This design was run with a modified .lib file in place of the original IHP SG13G2 PDK's. Gate delays, capacitances and power were changed (see the excerpt below), so these are not the results of the original IHP SG13G2. The PDK's .lef, .gds and wire RC files are unchanged.

`src/rtl/us_echo_emulator.sv`:
```
// us_echo_emulator: sensor-side stand-in for an HC-SR04-class ultrasonic ranger.
// It accepts a trig pulse and answers with an echo pulse whose width encodes the
// programmed distance in cm, or a fixed timeout width when no target is present.
//
// Ports:
//   clk            system clock
//   reset          synchronous, active-high reset
//   trig           trigger from the telemeter controller (asynchronous to clk)
//   distance_cm    emulated target distance in cm
//   target_present 1 = target present, 0 = force the timeout echo
//   echo           echo pulse to the controller (registered)
//   busy           high whenever the FSM is not idle (registered)
//   short_trig     one-cycle pulse when a too-short trig pulse is rejected (registered)
module us_echo_emulator #(
    parameter int unsigned CLK_FREQ_HZ = 50000000,
    parameter int unsigned TRIG_MIN_US = 10,
    parameter int unsigned BURST_US    = 200,
    parameter int unsigned US_PER_CM   = 58,
    parameter int unsigned MAX_CM      = 400,
    parameter int unsigned TIMEOUT_US  = 38000,
    parameter int unsigned HOLDOFF_US  = 10000
) (
    input  logic       clk,
    input  logic       reset,
    input  logic       trig,
    input  logic [9:0] distance_cm,
    input  logic       target_present,
    output logic       echo,
    output logic       busy,
    output logic       short_trig
);

    localparam int unsigned CYC_US       = CLK_FREQ_HZ / 1000000;
    localparam int unsigned TRIG_MIN_CYC = TRIG_MIN_US * CYC_US;
    localparam int unsigned BURST_CYC    = BURST_US * CYC_US;
    localparam int unsigned HOLDOFF_CYC  = HOLDOFF_US * CYC_US;
    localparam int unsigned CM_CYC       = US_PER_CM * CYC_US;
    localparam int unsigned ECHO_MAX_CYC = MAX_CM * CM_CYC;
    localparam int unsigned TIMEOUT_CYC  = TIMEOUT_US * CYC_US;

    // One shared counter must hold the longest interval of any state.
    localparam int unsigned MAX_A   = (ECHO_MAX_CYC > TIMEOUT_CYC) ? ECHO_MAX_CYC : TIMEOUT_CYC;
    localparam int unsigned MAX_B   = (BURST_CYC > HOLDOFF_CYC) ? BURST_CYC : HOLDOFF_CYC;
    localparam int unsigned MAX_C   = (MAX_B > TRIG_MIN_CYC) ? MAX_B : TRIG_MIN_CYC;
    localparam int unsigned CNT_MAX = (MAX_A > MAX_C) ? MAX_A : MAX_C;
    localparam int unsigned CNT_W   = $clog2(CNT_MAX + 1);

    typedef enum logic [2:0] {
        IDLE,
        TRIG_HI,
        BURST,
        ECHO,
        HOLDOFF
    } state_t;

    state_t             state;
    logic               trig_meta;
    logic               trig_s;
    logic               trig_q;
    logic [CNT_W-1:0]   cnt;
    logic [9:0]         cm_lat;
    logic               tp_lat;
    logic [CNT_W-1:0]   echo_len_c;

    // Two-flop synchronizer plus a delayed copy for edge detection.
    always_ff @(posedge clk) begin
        if (reset) begin
            trig_meta <= 1'b0;
            trig_s    <= 1'b0;
            trig_q    <= 1'b0;
        end else begin
            trig_meta <= trig;
            trig_s    <= trig_meta;
            trig_q    <= trig_s;
        end
    end

    // Echo width from the values latched at trig fall; product kept at full width.
    always_comb begin
        echo_len_c = CNT_W'(TIMEOUT_CYC);
        if (tp_lat && (cm_lat != 10'd0) && (32'(cm_lat) <= MAX_CM)) begin
            echo_len_c = CNT_W'(32'(cm_lat) * CM_CYC);
        end
    end

    // Measurement sequencer with registered outputs.
    always_ff @(posedge clk) begin
        if (reset) begin
            state      <= IDLE;
            cnt        <= '0;
            echo       <= 1'b0;
            busy       <= 1'b0;
            short_trig <= 1'b0;
            cm_lat     <= '0;
            tp_lat     <= 1'b0;
        end else begin
            short_trig <= 1'b0;
            case (state)
                IDLE: begin
                    // trig_q tracks trig_s in every state, so a trig that was
                    // already high when IDLE is entered does not look like a rise.
                    if (trig_s && !trig_q) begin
                        state <= TRIG_HI;
                        cnt   <= '0;
                        busy  <= 1'b1;
                    end
                end
                TRIG_HI: begin
                    if (trig_s) begin
                        if (cnt < CNT_W'(TRIG_MIN_CYC)) begin
                            cnt <= cnt + CNT_W'(1);
                        end
                    end else if (cnt >= CNT_W'(TRIG_MIN_CYC)) begin
                        cm_lat <= distance_cm;
                        tp_lat <= target_present;
                        cnt    <= '0;
                        state  <= BURST;
                    end else begin
                        short_trig <= 1'b1;
                        state      <= IDLE;
                        busy       <= 1'b0;
                    end
                end
                BURST: begin
                    if (cnt == CNT_W'(BURST_CYC - 1)) begin
                        cnt   <= '0;
                        echo  <= 1'b1;
                        state <= ECHO;
                    end else begin
                        cnt <= cnt + CNT_W'(1);
                    end
                end
                ECHO: begin
                    if (cnt == echo_len_c - CNT_W'(1)) begin
                        cnt   <= '0;
                        echo  <= 1'b0;
                        state <= HOLDOFF;
                    end else begin
                        cnt <= cnt + CNT_W'(1);
                    end
                end
                HOLDOFF: begin
                    if (cnt == CNT_W'(HOLDOFF_CYC - 1)) begin
                        cnt   <= '0;
                        busy  <= 1'b0;
                        state <= IDLE;
                    end else begin
                        cnt <= cnt + CNT_W'(1);
                    end
                end
                default: begin
                    state <= IDLE;
                    cnt   <= '0;
                    echo  <= 1'b0;
                    busy  <= 1'b0;
                end
            endcase
        end
    end

endmodule

```
`config.mk`:
```
export PLATFORM = ihp-sg13g2
export DESIGN_NAME = us_echo_emulator
export DESIGN_NICKNAME = d
export VERILOG_FILES = /design/src/rtl/us_echo_emulator.sv
export SDC_FILE = /design/constraint.sdc
export NUM_CORES = 1
export LEC_CHECK = 0
export BUFFER_PORTS_ARGS = -buffer_cell sg13g2_buf_2
export CELL_PAD_IN_SITES_DETAIL_PLACEMENT = 1
export CELL_PAD_IN_SITES_GLOBAL_PLACEMENT = 1
export CORE_MARGIN = 20
export CORE_UTILIZATION = 35
export CTS_CLUSTER_DIAMETER = 80
export DETAILED_ROUTE_END_ITERATION = 8
export GPL_TIMING_DRIVEN = 0
export LIB_FILES = /design/modified/sg13g2_stdcell_typ_1p20V_25C.lib
export PLACE_DENSITY_LB_ADDON = 0.1
export SETUP_SLACK_MARGIN = 0.2
export SYNTH_ARGS = -nofsm -noshare
export SYNTH_HDL_FRONTEND = slang
export SYNTH_SLANG_ARGS = --single-unit
```
`constraint.sdc`:
```
create_clock -name clk -period 4.4 [get_ports clk]
set_input_delay 0.22 -clock clk [delete_from_list [all_inputs] [get_ports clk]]
set_output_delay 0.22 -clock clk [all_outputs]
set_load 0.05 [all_outputs]
```
`ihp-sg13g2_excerpts/config.mk`:
```
# From ihp-sg13g2/config.mk (excerpt)
# The design's config.mk overrides what is set with ?=.
export DONT_USE_CELLS += \
sg13g2_lgcp_1 \
sg13g2_sighold \
sg13g2_slgcp_1 \
sg13g2_dfrbp_2
export IO_PLACER_V ?= Metal2
export IO_PLACER_H ?= Metal3
export CORE_MARGIN ?= 17.5
export PLACE_DENSITY ?= 0.65
export MIN_ROUTING_LAYER    ?= Metal2
export MAX_ROUTING_LAYER    ?= Metal5
```
`ihp-sg13g2_excerpts/tech.lef`:
```
# From ihp-sg13g2/lef/sg13g2_tech.lef (excerpt)
LAYER Metal2
  TYPE ROUTING ;
  DIRECTION VERTICAL ;
  PITCH 0.48 ;
  WIDTH 0.20 ;
END Metal2
LAYER Metal3
  TYPE ROUTING ;
  DIRECTION HORIZONTAL ;
  PITCH 0.42 ;
  WIDTH 0.20 ;
END Metal3
LAYER Metal4
  TYPE ROUTING ;
  DIRECTION VERTICAL ;
  PITCH 0.48 ;
  WIDTH 0.20 ;
END Metal4
LAYER Metal5
  TYPE ROUTING ;
  DIRECTION HORIZONTAL ;
  PITCH 0.42 ;
  WIDTH 0.20 ;
END Metal5
# From ihp-sg13g2/lef/sg13g2_stdcell.lef (excerpt)
SITE CoreSite
  CLASS CORE ;
  SIZE 0.48 BY 3.78 ;
END CoreSite
```
`ihp-sg13g2_excerpts/setRC.tcl`:
```
# From ihp-sg13g2/setRC.tcl (excerpt)
# kohm/um and pF/um, for estimates until the routed wires are extracted.
set_layer_rc -layer Metal2 -resistance 2.53519E-03 -capacitance 1.69121E-04
set_layer_rc -layer Metal3 -resistance 1.54329E-03 -capacitance 1.82832E-04
set_layer_rc -layer Metal4 -resistance 6.31424E-04 -capacitance 1.66454E-04
set_layer_rc -layer Metal5 -resistance 6.84051E-04 -capacitance 8.57431E-05
set_wire_rc -signal -resistance 2.07259E-03 -capacitance 1.73072E-04
set_wire_rc -clock -resistance 2.48603E-03 -capacitance 1.44812E-04
```
`ihp-sg13g2_excerpts/modified/cells.lib`:
```
/* modified .lib: these are not the original PDK's values */
/* Excerpt of the modified library that the flow read. Cells: for some kinds of gate, the type with
   the most total area after synthesis of the first run. Some cells of the worst setup path after
   synthesis of the first run are included. Delay tables are given for some arcs of that path, cut
   to the rows and columns near its slews and loads. Where several tables fit an arc's edges, the
   slowest sets its delay; tables that set no delay on this path are left out. Further tables are
   examples, with their first few index points only. Everything else is left out. */
/* /design/modified/sg13g2_stdcell_typ_1p20V_25C.lib (modified) */
library (sg13g2_stdcell_typ_1p20V_25C) {
  delay_model : table_lookup;
  capacitive_load_unit (1,pf);
  leakage_power_unit : "1pW";
  time_unit : "1ns";
  voltage_unit : "1V";
  input_threshold_pct_fall : 50;
  input_threshold_pct_rise : 50;
  nom_voltage : 1.2;
  output_threshold_pct_fall : 50;
  output_threshold_pct_rise : 50;
  slew_lower_threshold_pct_fall : 20;
  slew_lower_threshold_pct_rise : 20;
  slew_upper_threshold_pct_fall : 80;
  slew_upper_threshold_pct_rise : 80;
  power_lut_template (POWER_7x7ds1) {
    variable_1 : input_transition_time;
    variable_2 : total_output_net_capacitance;
  }
  lu_table_template (TIMING_DELAY_7x7ds1) {
    variable_1 : input_net_transition;
    variable_2 : total_output_net_capacitance;
  }
  power_lut_template (passive_POWER_7x1ds1) {
    variable_1 : input_transition_time;
  }
  cell (sg13g2_a21oi_1) {
    area : 9.072;
    cell_leakage_power : 101.885;
    pin (Y) {
      direction : "output";
      function : "!((A1*A2)+B1)";
    }
    pin (A1) {
      direction : "input";
      capacitance : 0.00286322;
      rise_capacitance : 0.00283662;
      fall_capacitance : 0.00288982;
    }
    pin (A2) {
      direction : "input";
      capacitance : 0.00289702;
      rise_capacitance : 0.00294103;
      fall_capacitance : 0.002853;
    }
    pin (B1) {
      direction : "input";
      capacitance : 0.00273438;
      rise_capacitance : 0.00280136;
      fall_capacitance : 0.0026674;
    }
  }
  cell (sg13g2_a221oi_1) {
    area : 14.5152;
    pin (Y) {
      direction : "output";
      function : "!((A1*A2)+(B1*B2)+C1)";
      timing () {
        related_pin : "A2";
        timing_sense : negative_unate;
        timing_type : combinational;
        when : "(A1 * B1 * !B2 * !C1)";
        cell_rise (TIMING_DELAY_7x7ds1) {
          index_1 ("0.0186, 0.0966, 0.174");
          index_2 ("0.001, 0.0234, 0.039");
          values ( \
            "0.100828, 0.270537, 0.387183", \
            "0.126555, 0.297333, 0.414154", \
            "0.144032, 0.317239, 0.434246" \
          );
        }
      }
    }
    pin (A1) {
      direction : "input";
      capacitance : 0.00281822;
      rise_capacitance : 0.00279419;
      fall_capacitance : 0.00284226;
    }
    pin (A2) {
      direction : "input";
      capacitance : 0.00285235;
      rise_capacitance : 0.00289822;
      fall_capacitance : 0.00280648;
    }
    pin (B1) {
      direction : "input";
      capacitance : 0.0027783;
      rise_capacitance : 0.0027704;
      fall_capacitance : 0.00278621;
    }
    pin (B2) {
      direction : "input";
      capacitance : 0.00286956;
      rise_capacitance : 0.00293099;
      fall_capacitance : 0.00280814;
    }
    pin (C1) {
      direction : "input";
      capacitance : 0.0027131;
      rise_capacitance : 0.0027867;
      fall_capacitance : 0.00263951;
    }
  }
  cell (sg13g2_and2_1) {
    area : 9.072;
    cell_leakage_power : 130.73;
    pin (X) {
      direction : "output";
      function : "(A*B)";
      timing () {
        related_pin : "A";
        timing_sense : positive_unate;
        timing_type : combinational;
        cell_rise (TIMING_DELAY_7x7ds1) {
          index_1 ("0.0186, 0.0966, 0.174");
          index_2 ("0.001, 0.0234");
          values ( \
            "0.053038, 0.108066", \
            "0.0787898, 0.134596", \
            "0.0956888, 0.152156" \
          );
        }
      }
    }
    pin (A) {
      direction : "input";
      capacitance : 0.00244086;
      rise_capacitance : 0.0024426;
      fall_capacitance : 0.00243911;
    }
    pin (B) {
      direction : "input";
      capacitance : 0.00243468;
      rise_capacitance : 0.00248592;
      fall_capacitance : 0.00238343;
    }
  }
  cell (sg13g2_buf_1) {
    area : 7.2576;
    cell_leakage_power : 54.0553;
    pin (X) {
      direction : "output";
      function : "A";
      timing () {
        related_pin : "A";
        timing_sense : positive_unate;
        timing_type : combinational;
        cell_rise (TIMING_DELAY_7x7ds1) {
          index_1 ("0.0186, 0.0966, 0.174");
          index_2 ("0.001, 0.0234, 0.039, 0.0648");
          values ( \
            "0.0665992, 0.154522, 0.212914, 0.309297", \
            "0.111186, 0.199966, 0.258453, 0.354685", \
            "0.139076, 0.228844, 0.28722, 0.383614" \
          );
        }
      }
    }
    pin (A) {
      direction : "input";
      capacitance : 0.00219549;
      rise_capacitance : 0.00222395;
      fall_capacitance : 0.00216703;
    }
  }
  cell (sg13g2_dfrbpq_1) {
    area : 48.9888;
    cell_leakage_power : 270.573;
    pin (Q) {
      direction : "output";
      function : "IQ";
      timing () {
        related_pin : "CLK";
        timing_sense : non_unate;
        timing_type : rising_edge;
        cell_rise (TIMING_DELAY_7x7ds1) {
          index_1 ("0.0186, 0.0966, 0.174");
          index_2 ("0.001, 0.0234, 0.039");
          values ( \
            "0.17038, 0.241496, 0.28871", \
            "0.211332, 0.283075, 0.330416", \
            "0.239312, 0.310923, 0.358251" \
          );
        }
      }
    }
    pin (CLK) {
      direction : "input";
      capacitance : 0.00312974;
      rise_capacitance : 0.00335537;
      fall_capacitance : 0.0028665;
      internal_power () {
        rise_power (passive_POWER_7x1ds1) {
          index_1 ("0.0186, 0.0966");
          values ( \
            "0.0129248, 0.0124728" \
          );
        }
      }
    }
    pin (D) {
      direction : "input";
      capacitance : 0.00160417;
      rise_capacitance : 0.00159277;
      fall_capacitance : 0.00161558;
    }
    pin (RESET_B) {
      direction : "input";
      capacitance : 0.00574793;
      rise_capacitance : 0.00575915;
      fall_capacitance : 0.00573857;
    }
    ff (IQ,IQN) {
      clear : "RESET_B'";
      clocked_on : "CLK";
      next_state : "D";
    }
  }
  cell (sg13g2_inv_1) {
    area : 5.4432;
    cell_leakage_power : 39.692;
    pin (Y) {
      direction : "output";
      function : "!(A)";
      timing () {
        related_pin : "A";
        timing_sense : negative_unate;
        timing_type : combinational;
        cell_rise (TIMING_DELAY_7x7ds1) {
          index_1 ("0.0186, 0.0966, 0.174");
          index_2 ("0.001, 0.0234");
          values ( \
            "0.024472, 0.101027", \
            "0.0474017, 0.151581", \
            "0.0588566, 0.191626" \
          );
        }
      }
    }
    pin (A) {
      direction : "input";
      capacitance : 0.00295347;
      rise_capacitance : 0.00300678;
      fall_capacitance : 0.00290018;
    }
  }
  cell (sg13g2_mux2_1) {
    area : 18.144;
    cell_leakage_power : 179.827;
    pin (X) {
      direction : "output";
      function : "(!S*A0)+(S*A1)";
      timing () {
        related_pin : "S";
        timing_sense : negative_unate;
        timing_type : combinational;
        when : "(A0 * !A1)";
        cell_fall (TIMING_DELAY_7x7ds1) {
          index_1 ("0.0966, 0.174");
          index_2 ("0.001, 0.0234");
          values ( \
            "0.180592, 0.249897", \
            "0.202929, 0.272111" \
          );
        }
      }
    }
    pin (A0) {
      direction : "input";
      capacitance : 0.00311422;
      rise_capacitance : 0.00316177;
      fall_capacitance : 0.00306665;
    }
    pin (A1) {
      direction : "input";
      capacitance : 0.00323076;
      rise_capacitance : 0.00327813;
      fall_capacitance : 0.0031834;
    }
    pin (S) {
      direction : "input";
      capacitance : 0.00565635;
      rise_capacitance : 0.00570818;
      fall_capacitance : 0.00560451;
    }
  }
  cell (sg13g2_nand2_1) {
    area : 7.2576;
    cell_leakage_power : 47.9349;
    pin (Y) {
      direction : "output";
      function : "!(A*B)";
    }
    pin (A) {
      direction : "input";
      capacitance : 0.00297251;
      rise_capacitance : 0.00301547;
      fall_capacitance : 0.00292955;
    }
    pin (B) {
      direction : "input";
      capacitance : 0.00306746;
      rise_capacitance : 0.00318891;
      fall_capacitance : 0.00294601;
    }
  }
  cell (sg13g2_nand3_1) {
    area : 9.072;
    pin (Y) {
      direction : "output";
      function : "!(A*B*C)";
      timing () {
        related_pin : "B";
        timing_sense : negative_unate;
        timing_type : combinational;
        cell_rise (TIMING_DELAY_7x7ds1) {
          index_1 ("0.0186, 0.0966, 0.174");
          index_2 ("0.001, 0.0234, 0.039");
          values ( \
            "0.0327863, 0.103336, 0.151428", \
            "0.0633222, 0.15143, 0.200821", \
            "0.0800646, 0.19026, 0.244827" \
          );
        }
      }
    }
    pin (A) {
      direction : "input";
      capacitance : 0.00296616;
      rise_capacitance : 0.00300321;
      fall_capacitance : 0.00292911;
    }
    pin (B) {
      direction : "input";
      capacitance : 0.00309977;
      rise_capacitance : 0.00320836;
      fall_capacitance : 0.00299119;
    }
    pin (C) {
      direction : "input";
      capacitance : 0.00306855;
      rise_capacitance : 0.00319326;
      fall_capacitance : 0.00294383;
    }
  }
  cell (sg13g2_nor2_1) {
    area : 7.2576;
    cell_leakage_power : 63.8511;
    pin (Y) {
      direction : "output";
      function : "!(A+B)";
    }
    pin (A) {
      direction : "input";
      capacitance : 0.00279743;
      rise_capacitance : 0.00277121;
      fall_capacitance : 0.00282365;
    }
    pin (B) {
      direction : "input";
      capacitance : 0.00268554;
      rise_capacitance : 0.00275335;
      fall_capacitance : 0.00261771;
    }
  }
  cell (sg13g2_nor4_1) {
    area : 10.8864;
    pin (Y) {
      direction : "output";
      function : "!(A+B+C+D)";
      timing () {
        related_pin : "C";
        timing_sense : negative_unate;
        timing_type : combinational;
        cell_fall (TIMING_DELAY_7x7ds1) {
          index_1 ("0.0186, 0.0966, 0.174, 0.3294");
          index_2 ("0.001, 0.0234");
          values ( \
            "0.0248258, 0.0684807", \
            "0.0503069, 0.108661", \
            "0.0648194, 0.139427", \
            "0.084044, 0.186051" \
          );
        }
      }
    }
    pin (A) {
      direction : "input";
      capacitance : 0.00274781;
      rise_capacitance : 0.00271621;
      fall_capacitance : 0.0027794;
    }
    pin (B) {
      direction : "input";
      capacitance : 0.00276276;
      rise_capacitance : 0.00275436;
      fall_capacitance : 0.00277115;
    }
    pin (C) {
      direction : "input";
      capacitance : 0.00273454;
      rise_capacitance : 0.00274728;
      fall_capacitance : 0.0027218;
    }
    pin (D) {
      direction : "input";
      capacitance : 0.00260598;
      rise_capacitance : 0.0026905;
      fall_capacitance : 0.00252147;
    }
  }
  cell (sg13g2_o21ai_1) {
    area : 9.072;
    cell_leakage_power : 69.652;
    pin (Y) {
      direction : "output";
      function : "!((A1+A2)*B1)";
      timing () {
        related_pin : "A2";
        timing_sense : negative_unate;
        timing_type : combinational;
        cell_fall (TIMING_DELAY_7x7ds1) {
          index_1 ("0.0186, 0.0966");
          index_2 ("0.001, 0.0234, 0.039");
          values ( \
            "0.0326376, 0.110949, 0.164224", \
            "0.0519294, 0.140055, 0.194018" \
          );
        }
      }
      internal_power () {
        related_pin : "B1";
        rise_power (POWER_7x7ds1) {
          index_1 ("0.0186, 0.0966");
          index_2 ("0.001, 0.0234, 0.039");
          values ( \
            "0.00238207, 0.00310443, 0.00309371", \
            "0.00216635, 0.00277245, 0.00282726" \
          );
        }
      }
    }
    pin (A1) {
      direction : "input";
      capacitance : 0.00367499;
      rise_capacitance : 0.00377596;
      fall_capacitance : 0.00357402;
    }
    pin (A2) {
      direction : "input";
      capacitance : 0.00364125;
      rise_capacitance : 0.00384502;
      fall_capacitance : 0.00343749;
    }
    pin (B1) {
      direction : "input";
      capacitance : 0.0034985;
      rise_capacitance : 0.00359659;
      fall_capacitance : 0.00340041;
    }
  }
  cell (sg13g2_or3_1) {
    area : 12.7008;
    cell_leakage_power : 69.4961;
    pin (X) {
      direction : "output";
      function : "(A+B+C)";
    }
    pin (A) {
      direction : "input";
      capacitance : 0.00282771;
      rise_capacitance : 0.00283924;
      fall_capacitance : 0.00281619;
    }
    pin (B) {
      direction : "input";
      capacitance : 0.00275512;
      rise_capacitance : 0.00279517;
      fall_capacitance : 0.00271506;
    }
    pin (C) {
      direction : "input";
      capacitance : 0.00261936;
      rise_capacitance : 0.00272434;
      fall_capacitance : 0.00251439;
    }
  }
  cell (sg13g2_or4_1) {
    area : 14.5152;
    pin (X) {
      direction : "output";
      function : "(A+B+C+D)";
      timing () {
        related_pin : "D";
        timing_sense : positive_unate;
        timing_type : combinational;
        cell_fall (TIMING_DELAY_7x7ds1) {
          index_1 ("0.0186, 0.0966, 0.174");
          index_2 ("0.001, 0.0234, 0.039");
          values ( \
            "0.167453, 0.270652, 0.320509", \
            "0.198225, 0.301846, 0.35125", \
            "0.226752, 0.330847, 0.380614" \
          );
        }
      }
    }
    pin (A) {
      direction : "input";
      capacitance : 0.00282076;
      rise_capacitance : 0.00283511;
      fall_capacitance : 0.0028064;
    }
    pin (B) {
      direction : "input";
      capacitance : 0.00272189;
      rise_capacitance : 0.00276015;
      fall_capacitance : 0.00268365;
    }
    pin (C) {
      direction : "input";
      capacitance : 0.00268619;
      rise_capacitance : 0.00274175;
      fall_capacitance : 0.00263063;
    }
    pin (D) {
      direction : "input";
      capacitance : 0.0025967;
      rise_capacitance : 0.00271036;
      fall_capacitance : 0.00248303;
    }
  }
  cell (sg13g2_tiehi) {
    area : 7.2576;
    cell_leakage_power : 34.8397;
    pin (L_HI) {
      direction : "output";
      function : "1";
    }
  }
  cell (sg13g2_xnor2_1) {
    area : 14.5152;
    cell_leakage_power : 138.285;
    pin (Y) {
      direction : "output";
      function : "!(A^B)";
      timing () {
        related_pin : "A";
        timing_sense : positive_unate;
        timing_type : combinational;
        when : "B";
        cell_rise (TIMING_DELAY_7x7ds1) {
          index_1 ("0.0966, 0.174, 0.3294, 0.6408");
          index_2 ("0.001, 0.0234, 0.039");
          values ( \
            "0.116379, 0.193618, 0.242306", \
            "0.140118, 0.2186, 0.267477", \
            "0.174428, 0.25539, 0.304292", \
            "0.221836, 0.310709, 0.359388" \
          );
        }
      }
      internal_power () {
        related_pin : "B";
        rise_power (POWER_7x7ds1) {
          index_1 ("0.0186, 0.0966, 0.174");
          index_2 ("0.001, 0.0234, 0.039");
          values ( \
            "0.00803421, 0.00800082, 0.00781854", \
            "0.00769364, 0.00785287, 0.00781418", \
            "0.00769928, 0.00786695, 0.00781141" \
          );
        }
      }
    }
    pin (A) {
      direction : "input";
      capacitance : 0.00635262;
      rise_capacitance : 0.00639013;
      fall_capacitance : 0.00631512;
    }
    pin (B) {
      direction : "input";
      capacitance : 0.00574979;
      rise_capacitance : 0.00577386;
      fall_capacitance : 0.00572572;
    }
  }
}
```
Results with the modified .lib:
## After elaboration in Yosys (flattened, before gate mapping)

Index checks and enable logic that the tools add are counted.

- Register bits: 41
- Output and inout bits: 3

- Add/sub/neg operators: 2
- Multipliers: 1
- $lt $le $gt $ge: 3
- Equal/unequal tests: 15
- Muxes and demuxes: 25
- Bitwise logic cells: 4
- Reductions and logical operators: 14

Operator list:

| kind | count |
|---|---|
| $mux 21 | 8 |
| $pmux 21 s5 | 1 |
| $add 21x1->21 const B | 1 |
| $eq 21x14->1 const B | 1 |
| $eq 21x19->1 const B | 1 |
| $eq 21x21->1 | 1 |
| $ge 21x9->1 const B | 1 |
| $lt 21x9->1 const B | 1 |
| $sub 21x1->21 const B | 1 |
| $mul 10x10->19 const B | 1 |
| $mux 3 | 5 |
| $pmux 3 s5 | 1 |
| $ne 2x2->1 const B | 6 |
| $le 10x9->1 const B | 1 |
| $reduce_and 5->1 | 2 |
| $reduce_bool 10->1 | 1 |
| $reduce_and 3->1 | 3 |
| $mux 1 | 7 |
| $eq 3x2->1 const B | 2 |
| $ne 3x3->1 const B | 2 |
| $reduce_or 3->1 | 2 |
| $not 1->1 | 4 |
| $pmux 1 s4 | 1 |
| $eq 3x1->1 const B | 1 |
| 7 further kinds | 9 |

## Depth between registers and ports, before layout

Gate-level depths: netlist of the first run.

- Depth after elaboration: 8
- Mapped depth: 22
- Depth with buffers taken out: 16

## Least setup slack after synthesis of the first run

No wires, ideal clock.

- Path type: reg-to-reg
- Start: reg cm_lat[3]
- End: reg cnt[4]
- Library setup time: 0.138 ns
- Arrival: 3.210 ns
- Data required time: 4.262 ns
- Slack: 1.053 ns
- Stages on the path, launching flop included: 20
- Buffers on the path: 4
- Period minus slack after synthesis: 3.347 ns
- Cells stage by stage: dfrbpq_1 -> buf_1 -> xnor2_1 -> buf_2 -> xor2_1 -> mux2_1 -> nor4_1 -> xnor2_1 -> buf_1 -> mux2_1 -> o21ai_1 -> a221oi_1 -> buf_1 -> mux2_1 -> xnor2_1 -> or4_1 -> nand3_1 -> nand4_1 -> a221oi_1 -> nor4_1

- Cells in the longest elaborated chain, start to end: 8
- Elaborated cells on any way between the ends: 10

Ends and longest elaborated chain:

| what | RTL line | source |
|---|---|---|
| start, declared | 61 | `logic [9:0] cm_lat;` |
| start signal, assigned | 114 | `cm_lat <= distance_cm;` |
| branches (longest 3 deep; another with $mul 10x10->19) | n/a |  |
| $mux 21 (*) | 81 | `if (tp_lat && (cm_lat != 10'd0) && (32'(cm_lat) <= MAX_CM)) begin` |
| $sub 21x1->21 (*) | 134 | `if (cnt == echo_len_c - CNT_W'(1)) begin` |
| $eq 21x21->1 (*) | 134 |  |
| $mux 21 (*) | 134 |  |
| $pmux 21 s5 (*) | 98 | `case (state)` |
| end signal, assigned | 111 | `cnt <= cnt + CNT_W'(1);` |
| end signal, assigned | 130 | `cnt <= cnt + CNT_W'(1);` |
| end signal, assigned | 139 | `cnt <= cnt + CNT_W'(1);` |
| end, declared | 60 | `logic [CNT_W-1:0] cnt;` |

Mark *: on every way between the ends.
A chain may end at the register's enable or synchronous reset.

## Final worst setup path of the first run

- Start: reg cm_lat[5]
- End: reg cnt[4]

The elaborated chain is that of the path after synthesis.

## The excerpt's cells in the synthesized netlist of the first run

Instances and area:

| library cell | count | area of all instances (µm²) |
|---|---|---|
| dfrbpq_1 | 41 | 2008.5 |
| xnor2_1 | 67 | 972.5 |
| o21ai_1 | 80 | 725.8 |
| nand2_1 | 81 | 587.9 |
| a21oi_1 | 62 | 562.5 |
| buf_1 | 77 | 558.8 |
| nor2_1 | 76 | 551.6 |
| mux2_1 | 30 | 544.3 |
| nand3_1 | 52 | 471.7 |
| a221oi_1 | 27 | 391.9 |
| and2_1 | 40 | 362.9 |
| nor4_1 | 16 | 174.2 |
| inv_1 | 31 | 168.7 |
| or3_1 | 11 | 139.7 |
| or4_1 | 4 | 58.1 |
| tiehi | 1 | 7.3 |
| types not in the excerpt (16) | 241 | 2586.5 |
| total | 937 | 10872.9 |

## Worst setup path after synthesis of the first run, arc by arc

No wires, ideal clock.

- Path type: reg-to-reg
- Launch clock arrival: 0.0000 ns

Arcs:

| library cell | timing arc | edges | input slew (ns) | load capacitance (pF) | arc delay (ns) | output arrival (ns) |
|---|---|---|---|---|---|---|
| dfrbpq_1 | CLK to Q | rise to rise | 0.0000 | 0.0022 | 0.1645 | 0.1645 |
| buf_1 | A to X | rise to rise | 0.0238 | 0.0221 | 0.1525 | 0.3170 |
| xnor2_1 | B to Y | rise to rise | 0.1320 | 0.0053 | 0.1381 | 0.4551 |
| buf_2 | A to X | rise to rise | 0.1020 | 0.0350 | 0.1984 | 0.6535 |
| xor2_1 | A to X | rise to rise | 0.1105 | 0.0116 | 0.1975 | 0.8510 |
| mux2_1 | S to X | rise to fall | 0.1432 | 0.0028 | 0.1995 | 1.0505 |
| nor4_1 | A to Y | fall to rise | 0.0369 | 0.0159 | 0.2547 | 1.3052 |
| xnor2_1 | A to Y | rise to rise | 0.2742 | 0.0022 | 0.1666 | 1.4718 |
| buf_1 | A to X | rise to rise | 0.0868 | 0.0314 | 0.2244 | 1.6963 |
| mux2_1 | S to X | rise to rise | 0.1828 | 0.0038 | 0.1551 | 1.8514 |
| o21ai_1 | A2 to Y | rise to fall | 0.0433 | 0.0056 | 0.0555 | 1.9069 |
| a221oi_1 | A2 to Y | fall to rise | 0.0468 | 0.0022 | 0.1194 | 2.0263 |
| buf_1 | A to X | rise to rise | 0.0841 | 0.0179 | 0.1710 | 2.1973 |
| mux2_1 | S to X | rise to fall | 0.1110 | 0.0113 | 0.2167 | 2.4140 |
| xnor2_1 | B to Y | fall to fall | 0.0618 | 0.0025 | 0.1073 | 2.5213 |
| or4_1 | D to X | fall to fall | 0.0500 | 0.0030 | 0.1890 | 2.7103 |
| nand3_1 | B to Y | fall to rise | 0.0507 | 0.0122 | 0.0842 | 2.7945 |
| nand4_1 | A to Y | rise to fall | 0.0855 | 0.0086 | 0.1581 | 2.9526 |
| a221oi_1 | A2 to Y | fall to rise | 0.1519 | 0.0083 | 0.1949 | 3.1475 |
| nor4_1 | C to Y | rise to fall | 0.1489 | 0.0016 | 0.0620 | 3.2096 |

- Arrival: 3.2096 ns
- Data required time: 4.2622 ns
- Slack: 1.0527 ns

Results with the modified .lib:
==> results of run 1 <==
layer usage:
metal | global-route usage | part of all wire
Metal5 | 0 | 0
Metal4 | 0.00103 | 0.025
Metal2 | 0.215 | 0.51
Metal3 | 0.162 | 0.46
logic make-up (layout without fill, tap and decap cells):
group,after synthesis,after routing,share of synthesized area
DFF,41,41,0.185
buffers and inverters,121,294,0.0809
muxes,30,30,0.0501
other,1,41,0.000667
and+or+nand+nor,438,438,0.357
xor gates and xnor gates,90,90,0.120
AOI/OAI and AO/OA,216,216,0.206
final timing paths:
| check | startpoint | end | slack (ps) | depth (start not counted) |
|---|---|---|---|---|
| max | cm_lat[5] | cnt[4] | 260 | 24 |
| min | trig | trig_meta | 130 | 2 |
| max reg2reg | cm_lat[5] | cnt[4] | 260 | 24 |
| min reg2reg | trig_meta | trig_s | 270 | 1 |
area by class of cell:
class | instances | area, um2 | share of cell area
Timing Repair Buffer | 157 | 1760 | 0.130
Clock buffer | 9 | 212 | 0.0156
Sequential cell | 41 | 2010 | 0.148
Inverter | 31 | 171 | 0.0125
Tie cell | 41 | 298 | 0.0219
Multi-Input combinational cell | 774 | 8070 | 0.594
Clock inverter | 7 | 38.1 | 0.00280
Buffer | 90 | 1030 | 0.0756
repair_timing:
item                                    CTS  global route
gates resized for setup                  83            85
endpoints found under the setup margin   23            23
pin swaps                                23            60
setup buffers                            32            58
cell usage in the layout, fill, tap and decap left out, types with 2 or more instances in the layout:
cell type,Yosys,final
sg13g2_buf_16,0,4
sg13g2_nor4_2,0,2
sg13g2_inv_1,31,37
sg13g2_mux2_2,0,2
sg13g2_nand2b_1,28,24
sg13g2_nand2_2,0,2
sg13g2_nor4_1,16,14
sg13g2_a21o_1,23,23
sg13g2_or2_1,14,14
sg13g2_o21ai_1,80,80
sg13g2_a21oi_1,62,61
sg13g2_a221oi_1,27,27
sg13g2_nor2b_1,27,26
sg13g2_and2_1,40,40
sg13g2_xor2_1,23,23
sg13g2_buf_2,10,45
sg13g2_buf_4,1,15
sg13g2_dfrbpq_1,41,40
sg13g2_tiehi,1,41
sg13g2_a21oi_2,2,3
sg13g2_and3_1,4,4
sg13g2_nand3_1,52,52
sg13g2_buf_1,77,143
sg13g2_xnor2_1,67,67
sg13g2_nand3b_1,8,8
sg13g2_nor3_1,50,46
sg13g2_nand4_1,23,23
sg13g2_and4_1,3,3
sg13g2_or3_1,11,11
sg13g2_a22oi_1,22,22
sg13g2_or4_1,4,4
sg13g2_nor2_1,76,75
sg13g2_nand2_1,81,79
sg13g2_nand2b_2,1,5
sg13g2_nor3_2,0,4
sg13g2_buf_8,2,49
sg13g2_mux2_1,30,28
per-stage QoR:
step                power [mW]  instance area (um2)  std cells  hold slack [ps]
global route             0.986                13600       1150              104
CTS                      0.966                12500       1092              111
detailed placement       0.625                11700       1044              264
global placement         0.624                11300        993              267
floorplan                0.613                11200        977              254
finish                   0.961                13600       1150              134
power by group through the flow:
stage               clock (mW)  sequential (mW)  combinational (mW)
finish                   0.343            0.591              0.0278
global route             0.365            0.590              0.0311
CTS                      0.349            0.591              0.0266
detailed placement           0            0.599              0.0261
global placement             0            0.599              0.0248
floorplan                    0            0.600              0.0129
==> insert_results.sql, run 1 <==
INSERT INTO impl_metrics (metric_group, metric, value, unit) VALUES
('worst_setup_path', 'critPathKind', 'flip-flop to flip-flop', ''),
('cts', 'clk_path_buf_depth', '2', ''),
('drt', 'vias', '7392', ''),
('yosys', 'synth_cell_type_count', '32', ''),
('yosys', 'syn_inst', '937', ''),
('worst_setup_path', 'cp_cell_sequence', 'buf_2, buf_4, buf_1, buf_8, buf_2, buf_8, buf_2, buf_8, a21oi_1, o21ai_1, nand2_2, a221oi_1, o21ai_1, a221oi_1, buf_2, mux2_2, xnor2_1, or4_1, nand3_1, buf_1, nand4_1, buf_4, a221oi_1, nor4_1', ''),
('yosys', 'avgSynthCellArea', '11.6', 'um2'),
('final_layout', 'finish.utilization', '0.455', ''),
('cts', 'holdBufCountCts', '0', ''),
('sta', 'number_of_max_fanout_violations_in_the_final_report', '0', ''),
('cts', 'cts_tree', 'done', ''),
('cts', 'clkTransAtPathRegs', '40', 'ps'),
('drt', 'wire_length_on_metal3', '16000', 'um'),
('worst_setup_path', 'kind_of_end_point_of_the_critical_path', 'flip-flop', ''),
('yosys', 'post_synthesis_register_bit_count', '41', ''),
('drt', 'detail_route.vias_per_cell', '6.43', ''),
('worst_setup_path', 'worstPathArrival', '4260', 'ps'),
('place', 'placement.setup.worst_slack', '-1010', 'ps'),
('yosys', 'yosys-top-cells-count', 'sg13g2_nand2_1 (81), sg13g2_o21ai_1 (80), sg13g2_buf_1 (77)', ''),
('cts', 'cts_inserted_buffers', '9', ''),
('worst_setup_path', 'cpMaxStageDelayCell', 'sg13g2_a221oi_1', ''),
('worst_setup_path', 'crit_path_start_kind', 'flip-flop', ''),
('sta', 'final.setup_skew', '6.19', 'ps'),
('final_layout', 'largest_registers', 'cnt: 21 flops, cm_lat: 10 flops, state: 3 flops', ''),
('drt', 'wire_per_inst', '30.1', 'um'),
('final_layout', 'regMostFlops', 'cnt', ''),
('power', 'cellInternalPower', '0.823', 'mW'),
('sta', 'totalNegativeSetupSlack', '0', 'ps'),
('final_layout', 'antenna-diode-count', '0', ''),
('place', 'dp_hpwl', '26900', 'um'),
('global_route', 'first_global_vias', '7452', ''),
('floorplanning', 'dieWidth', '216', 'um'),
('cts', 'cts_sinks', '41', ''),
('floorplanning', 'dieArea', '0.0468', 'mm2'),
('sta', 'report.final.slew_viol_count', '0', ''),
('yosys', 'post_synth_instance_area', '0.0109', 'mm2'),
('place', 'place.gp.congestion', '0.496', ''),
('drt', 'dr.first_iter.drc_count', '338', ''),
('worst_setup_path', 'critical_path_peak_fanout', '8', ''),
('floorplanning', 'floorplan.die.height', '216', 'um'),
('drt', 'antenna_left', '0', ''),
('sta', 'finalCritPeriodShare', '0.941', ''),
('yosys', 'yosys_warnings', '1', ''),
('sta', 'max_clock_freq', '241', 'MHz'),
('drt', 'drt_drc_violations_left', '0', ''),
('power', 'power.net_switching', '0.138', 'mW'),
('sta', 'post-route-worst-setup-slack', '258', 'ps'),
('sta', 'rsz_0062_raised_after_global_routing', 'yes', ''),
('power', 'vdd_ir_drop_max', '0.00152', 'V'),
('drt', 'wl_metal2', '17700', 'um'),
('yosys', 'synth.most_common_cell', 'sg13g2_nand2_1', ''),
('global_route', 'grt_first_pass_wirelength', '50800', 'um'),
('floorplanning', 'initial_utilization', '0.364', ''),
('global_route', 'antenna_found_initial', '0', ''),
('global_route', 'gr-usage-all-layers', '0.0932', ''),
('yosys', 'ys_seq_area_frac', '0.185', ''),
('sta', 'final-setup-viol-count', '0', ''),
('yosys', 'yosys.area.top_type', 'sg13g2_dfrbpq_1', ''),
('yosys', 'synth.top_cell.area_share', '0.185', ''),
('flow_run', 'max_cap_viol_count', '0', ''),
('worst_setup_path', 'critPathMaxStageDelay', '280', 'ps'),
('final_layout', 'flow.area_growth_from_synthesis', '25.0', '%'),
('cts', 'insertion_delay', '250', 'ps'),
('sta', 'timing.max_slew.rel_slack', '0.822', ''),
('yosys', 'synth-main-ff-cell', 'sg13g2_dfrbpq_1', ''),
('yosys', 'yosys-top-cells-area', 'sg13g2_dfrbpq_1 (18%), sg13g2_xnor2_1 (8.9%), sg13g2_o21ai_1 (6.7%)', ''),
('cts', 'cts_root_buf', 'sg13g2_buf_8', ''),
('power', 'power.sequential.fraction', '0.615', ''),
('sta', 'post-route-min-period', '4140', 'ps'),
('power', 'power_frac_clock', '0.356', ''),
('outcome', 'run_status', 'complete, no violations', '');
Power figures use the tool's default switching activity.
==> run 2, diff against run 1 <==
Settings changed: REMOVE_ABC_BUFFERS from default to 1.
Results with the modified .lib:
==> run 2 against run 1 <==
Against the previous run: fmax grew 4.3%; count of clock-buffer cells in the layout unchanged; critical path depth down 1; die area unchanged.
==> insert_results.sql, run 2 (synthesis gave the netlist of run 1 again) <==
INSERT INTO impl_metrics (metric_group, metric, value, unit) VALUES
('worst_setup_path', 'regToRegStartpoint', 'cm_lat[4]', ''),
('final_layout', 'flow.area_growth_from_synthesis', '14.8', '%'),
('worst_setup_path', 'worst_path_dominant_cell_family', 'simple AND/OR/NAND/NOR gates', ''),
('floorplanning', 'floorplan.die.height', '216', 'um'),
('global_route', 'top_usage_layer', 'Metal2', ''),
('cts', 'clk_path_buf_depth', '2', ''),
('cts', 'insertion_delay', '240', 'ps'),
('worst_hold_path', 'hold_path.class', 'input pin to flip-flop', ''),
('floorplanning', 'initial_utilization', '0.364', ''),
('power', 'power_frac_comb', '0.027', ''),
('drt', 'wire_per_inst', '29.4', 'um'),
('floorplanning', 'dieArea', '0.0468', 'mm2'),
('worst_setup_path', 'critPathLaunch', 'cm_lat[4]', ''),
('worst_setup_path', 'worstReg2RegEnd', 'cnt[5]', ''),
('worst_setup_path', 'crit_top_cell', 'sg13g2_xnor2_1', ''),
('power', 'power.sequential.fraction', '0.623', ''),
('place', 'dp_hpwl', '24800', 'um'),
('cts', 'clkTransAtPathRegs', '40', 'ps'),
('floorplanning', 'number_of_tap_instances', '0', ''),
('sta', 'final-setup-viol-count', '0', ''),
('cts', 'cts_sinks', '41', ''),
('outcome', 'run_status', 'complete, no violations', ''),
('global_route', 'global_route.usage.metal4', '0', ''),
('place', 'placement.setup.worst_slack', '-1010', 'ps'),
('drt', 'antenna_left', '0', ''),
('cts', 'cts_tree', 'done', ''),
('drt', 'drt_drc_violations_left', '0', ''),
('place', 'place.gp.congestion', '0.490', ''),
('power', 'power_per_standard_cell_area', '76.2', 'mW/mm2'),
('floorplanning', 'dieWidth', '216', 'um'),
('sta', 'hold_violations', '0', ''),
('drt', 'wirelength', '31200', 'um'),
('drt', 'firstDrtPassIters', '7', ''),
('worst_hold_path', 'holdCritStartpoint', 'trig', ''),
('global_route', 'grt_overflow_total', '0', ''),
('final_layout', 'finalNetCount', '1072', ''),
('worst_setup_path', 'critPathKind', 'flip-flop to flip-flop', ''),
('worst_setup_path', 'kind_of_end_point_of_the_critical_path', 'flip-flop', ''),
('worst_setup_path', 'worstPathArrival', '4080', 'ps'),
('sta', 'finalCritPeriodShare', '0.903', ''),
('power', 'vdd_ir_drop_max', '0.00404', 'V'),
('sta', 'rsz_0062_raised_after_global_routing', 'no', ''),
('worst_setup_path', 'critical_path_peak_fanout', '8', ''),
('global_route', 'grt_first_pass_wirelength', '47300', 'um'),
('final_layout', 'fill_cells', '2308', ''),
('sta', 'timing.max_slew.rel_slack', '0.859', ''),
('sta', 'totalNegativeSetupSlack', '0', 'ps'),
('floorplanning', 'core', '0.0299', 'mm2'),
('floorplanning', 'number_of_rows_created_at_floorplan', '45', ''),
('worst_setup_path', 'worst-r2r-setup-slack', '430', 'ps'),
('cts', 'ctsHtreeMaxLevel', '3', ''),
('drt', 'dr.first_iter.drc_count', '364', ''),
('power', 'p_leak', '624', 'nW'),
('flow_run', 'max_cap_viol_count', '0', ''),
('global_route', 'gr_layer_usage_metal3', '0.146', ''),
('sta', 'post-route-worst-setup-slack', '428', 'ps'),
('worst_setup_path', 'critical_path_buf_inv_count', '7', ''),
('floorplanning', 'top_level_ports', '17', ''),
('drt', 'detail_route.vias_per_cell', '6.54', ''),
('worst_hold_path', 'holdPathEnd', 'trig_meta', ''),
('power', 'power.net_switching', '0.128', 'mW'),
('worst_setup_path', 'crit_path_start_kind', 'flip-flop', ''),
('sta', 'post-route-min-period', '3970', 'ps'),
('power', 'cellInternalPower', '0.822', 'mW'),
('worst_setup_path', 'cpMaxStageDelayCell', 'sg13g2_or4_1', ''),
('cts', 'cts_inserted_buffers', '9', ''),
('cts', 'cts_root_buf', 'sg13g2_buf_8', ''),
('worst_setup_path', 'cp_cell_sequence', 'buf_8, buf_8, buf_8, buf_4, nand2b_2, mux2_1, xnor2_1, xnor2_1, buf_8, xnor2_1, xnor2_1, buf_8, xnor2_1, xnor2_1, or2_1, nand4_1, or4_1, or3_1, a221oi_1, nand3_1, buf_2, a21oi_2, nor4_1', ''),
('global_route', 'first_global_vias', '6971', ''),
('worst_setup_path', 'rr_worst_depth', '23', ''),
('sta', 'report.final.slew_viol_count', '0', ''),
('worst_setup_path', 'critPathMaxStageDelay', '270', 'ps'),
('final_layout', 'layout_common_cells', 'sg13g2_o21ai_1 (80), sg13g2_buf_1 (80), sg13g2_nand2_1 (78), sg13g2_nor2_1 (76), sg13g2_xnor2_1 (67)', ''),
('global_route', 'use_metal2', '0.201', ''),
('sta', 'number_of_max_fanout_violations_in_the_final_report', '0', ''),
('final_layout', 'largest_registers', 'cnt: 21 flops, cm_lat: 10 flops, state: 3 flops', ''),
('power', 'swShare', '0.135', ''),
('global_route', 'gr-usage-all-layers', '0.0853', ''),
('global_route', 'pin_count_of_the_biggest_net_entering_global_routing', '9', ''),
('place', 'place.port_buffers', '16', ''),
('final_layout', 'flip_flop_count_of_the_largest_register_after_layout', '21', ''),
('sta', 'max_clock_freq', '252', 'MHz'),
('final_layout', 'antenna-diode-count', '0', ''),
('final_layout', 'regMostFlops', 'cnt', ''),
('power', 'power_frac_clock', '0.351', ''),
('worst_setup_path', 'critPathRequiredTime', '4510', 'ps'),
('worst_hold_path', 'worst_hold_path.num_cells', '2', ''),
('sta', 'max_slew.worst_pin.slew', '353', 'ps'),
('final_layout', 'final_layout_size_suffix_gt1_frac', '0.0960', ''),
('drt', 'vias', '6948', ''),
('sta', 'final.setup_skew', '4.77', 'ps'),
('global_route', 'antenna_found_initial', '0', '');
run 2: changes by cell type in the layout (fill, tap and decap cells not counted), moves of 3 or more:
| cell | previous run | this run |
|---|---|---|
| sg13g2_buf_1 | 143 | 80 |
| sg13g2_buf_16 | 4 | 0 |
| sg13g2_buf_2 | 45 | 40 |
| sg13g2_buf_8 | 49 | 32 |
| sg13g2_nor3_1 | 46 | 49 |
| sg13g2_nor3_2 | 4 | 1 |
run 2: worst max-delay path by stage:
| stage | cells past startpoint | endpoint |
|---|---|---|
| 4_1_cts | 23 | cnt[5] |
| 3_3_place_gp | 16 | cnt[14] |
| 6_report | 23 | cnt[5] |
| 5_1_grt | 23 | cnt[10] |
| 2_1_floorplan | 16 | cnt[12] |
| 3_5_place_dp | 22 | cnt[14] |
run 2: worst reg2reg max path: stages, from the launching register on:
cell and delay (ps):
sg13g2_dfrbpq_2 210, sg13g2_buf_8 100, sg13g2_buf_8 110, sg13g2_buf_8 110
sg13g2_buf_4 130, sg13g2_nand2b_2 140, sg13g2_mux2_1 150, sg13g2_xnor2_1 120
sg13g2_xnor2_1 160, sg13g2_buf_8 160, sg13g2_xnor2_1 160, sg13g2_xnor2_1 240
sg13g2_buf_8 180, sg13g2_xnor2_1 120, sg13g2_xnor2_1 180, sg13g2_or2_1 140
sg13g2_nand4_1 180, sg13g2_or4_1 270, sg13g2_or3_1 160, sg13g2_a221oi_1 190
sg13g2_nand3_1 210, sg13g2_buf_2 190, sg13g2_a21oi_2 140, sg13g2_nor4_1 70
run 2: cell type report:
type	count	area (um2)	share of cell area
flip-flops and latches	41	2010	0.161
tie cells	41	298	0.0238
clock inverters	7	38.1	0.00305
inverters	31	171	0.0137
clock buffers	9	212	0.0170
multi-input cells	774	8020	0.643
repair buffers	160	1730	0.139
run 2: power groups by stage:
stage | registers (mW) | clock network [mW] | logic [mW]
2_1_floorplan | 0.600 | 0 | 0.0100
3_3_place_gp | 0.599 | 0 | 0.0220
3_5_place_dp | 0.600 | 0 | 0.0248
4_1_cts | 0.592 | 0.341 | 0.0252
5_1_grt | 0.591 | 0.358 | 0.0286
6_report | 0.592 | 0.333 | 0.0255
run 2: stage by stage:
stage,area (um2),hold WS (ps),cells,util,total power [mW]
2_1_floorplan,10500,251,887,-,0.610
3_3_place_gp,10600,257,903,0.355,0.621
3_5_place_dp,11200,265,983,0.374,0.624
4_1_cts,11900,115,1033,0.398,0.958
5_1_grt,12500,103,1063,0.418,0.978
6_report,12500,138,1063,0.418,0.951
run 2: repair_timing:
action | in CTS | in global routing
endpoints found under the setup margin | 23 | 23
resized for setup | 48 | 68
hold buffers | 0 | 0
gates cloned | 0 | 0
pin swaps | 27 | 27
setup buffers | 34 | 30
run 2: metal layers:
| metal | up-vias | wire, um |
|---|---|---|
| Metal3 | 153 | 14600 |
| Metal5 | - | 25 |
| Metal4 | 3 | 775 |
| Metal2 | 3284 | 15900 |
| Metal1 | 3508 | - |
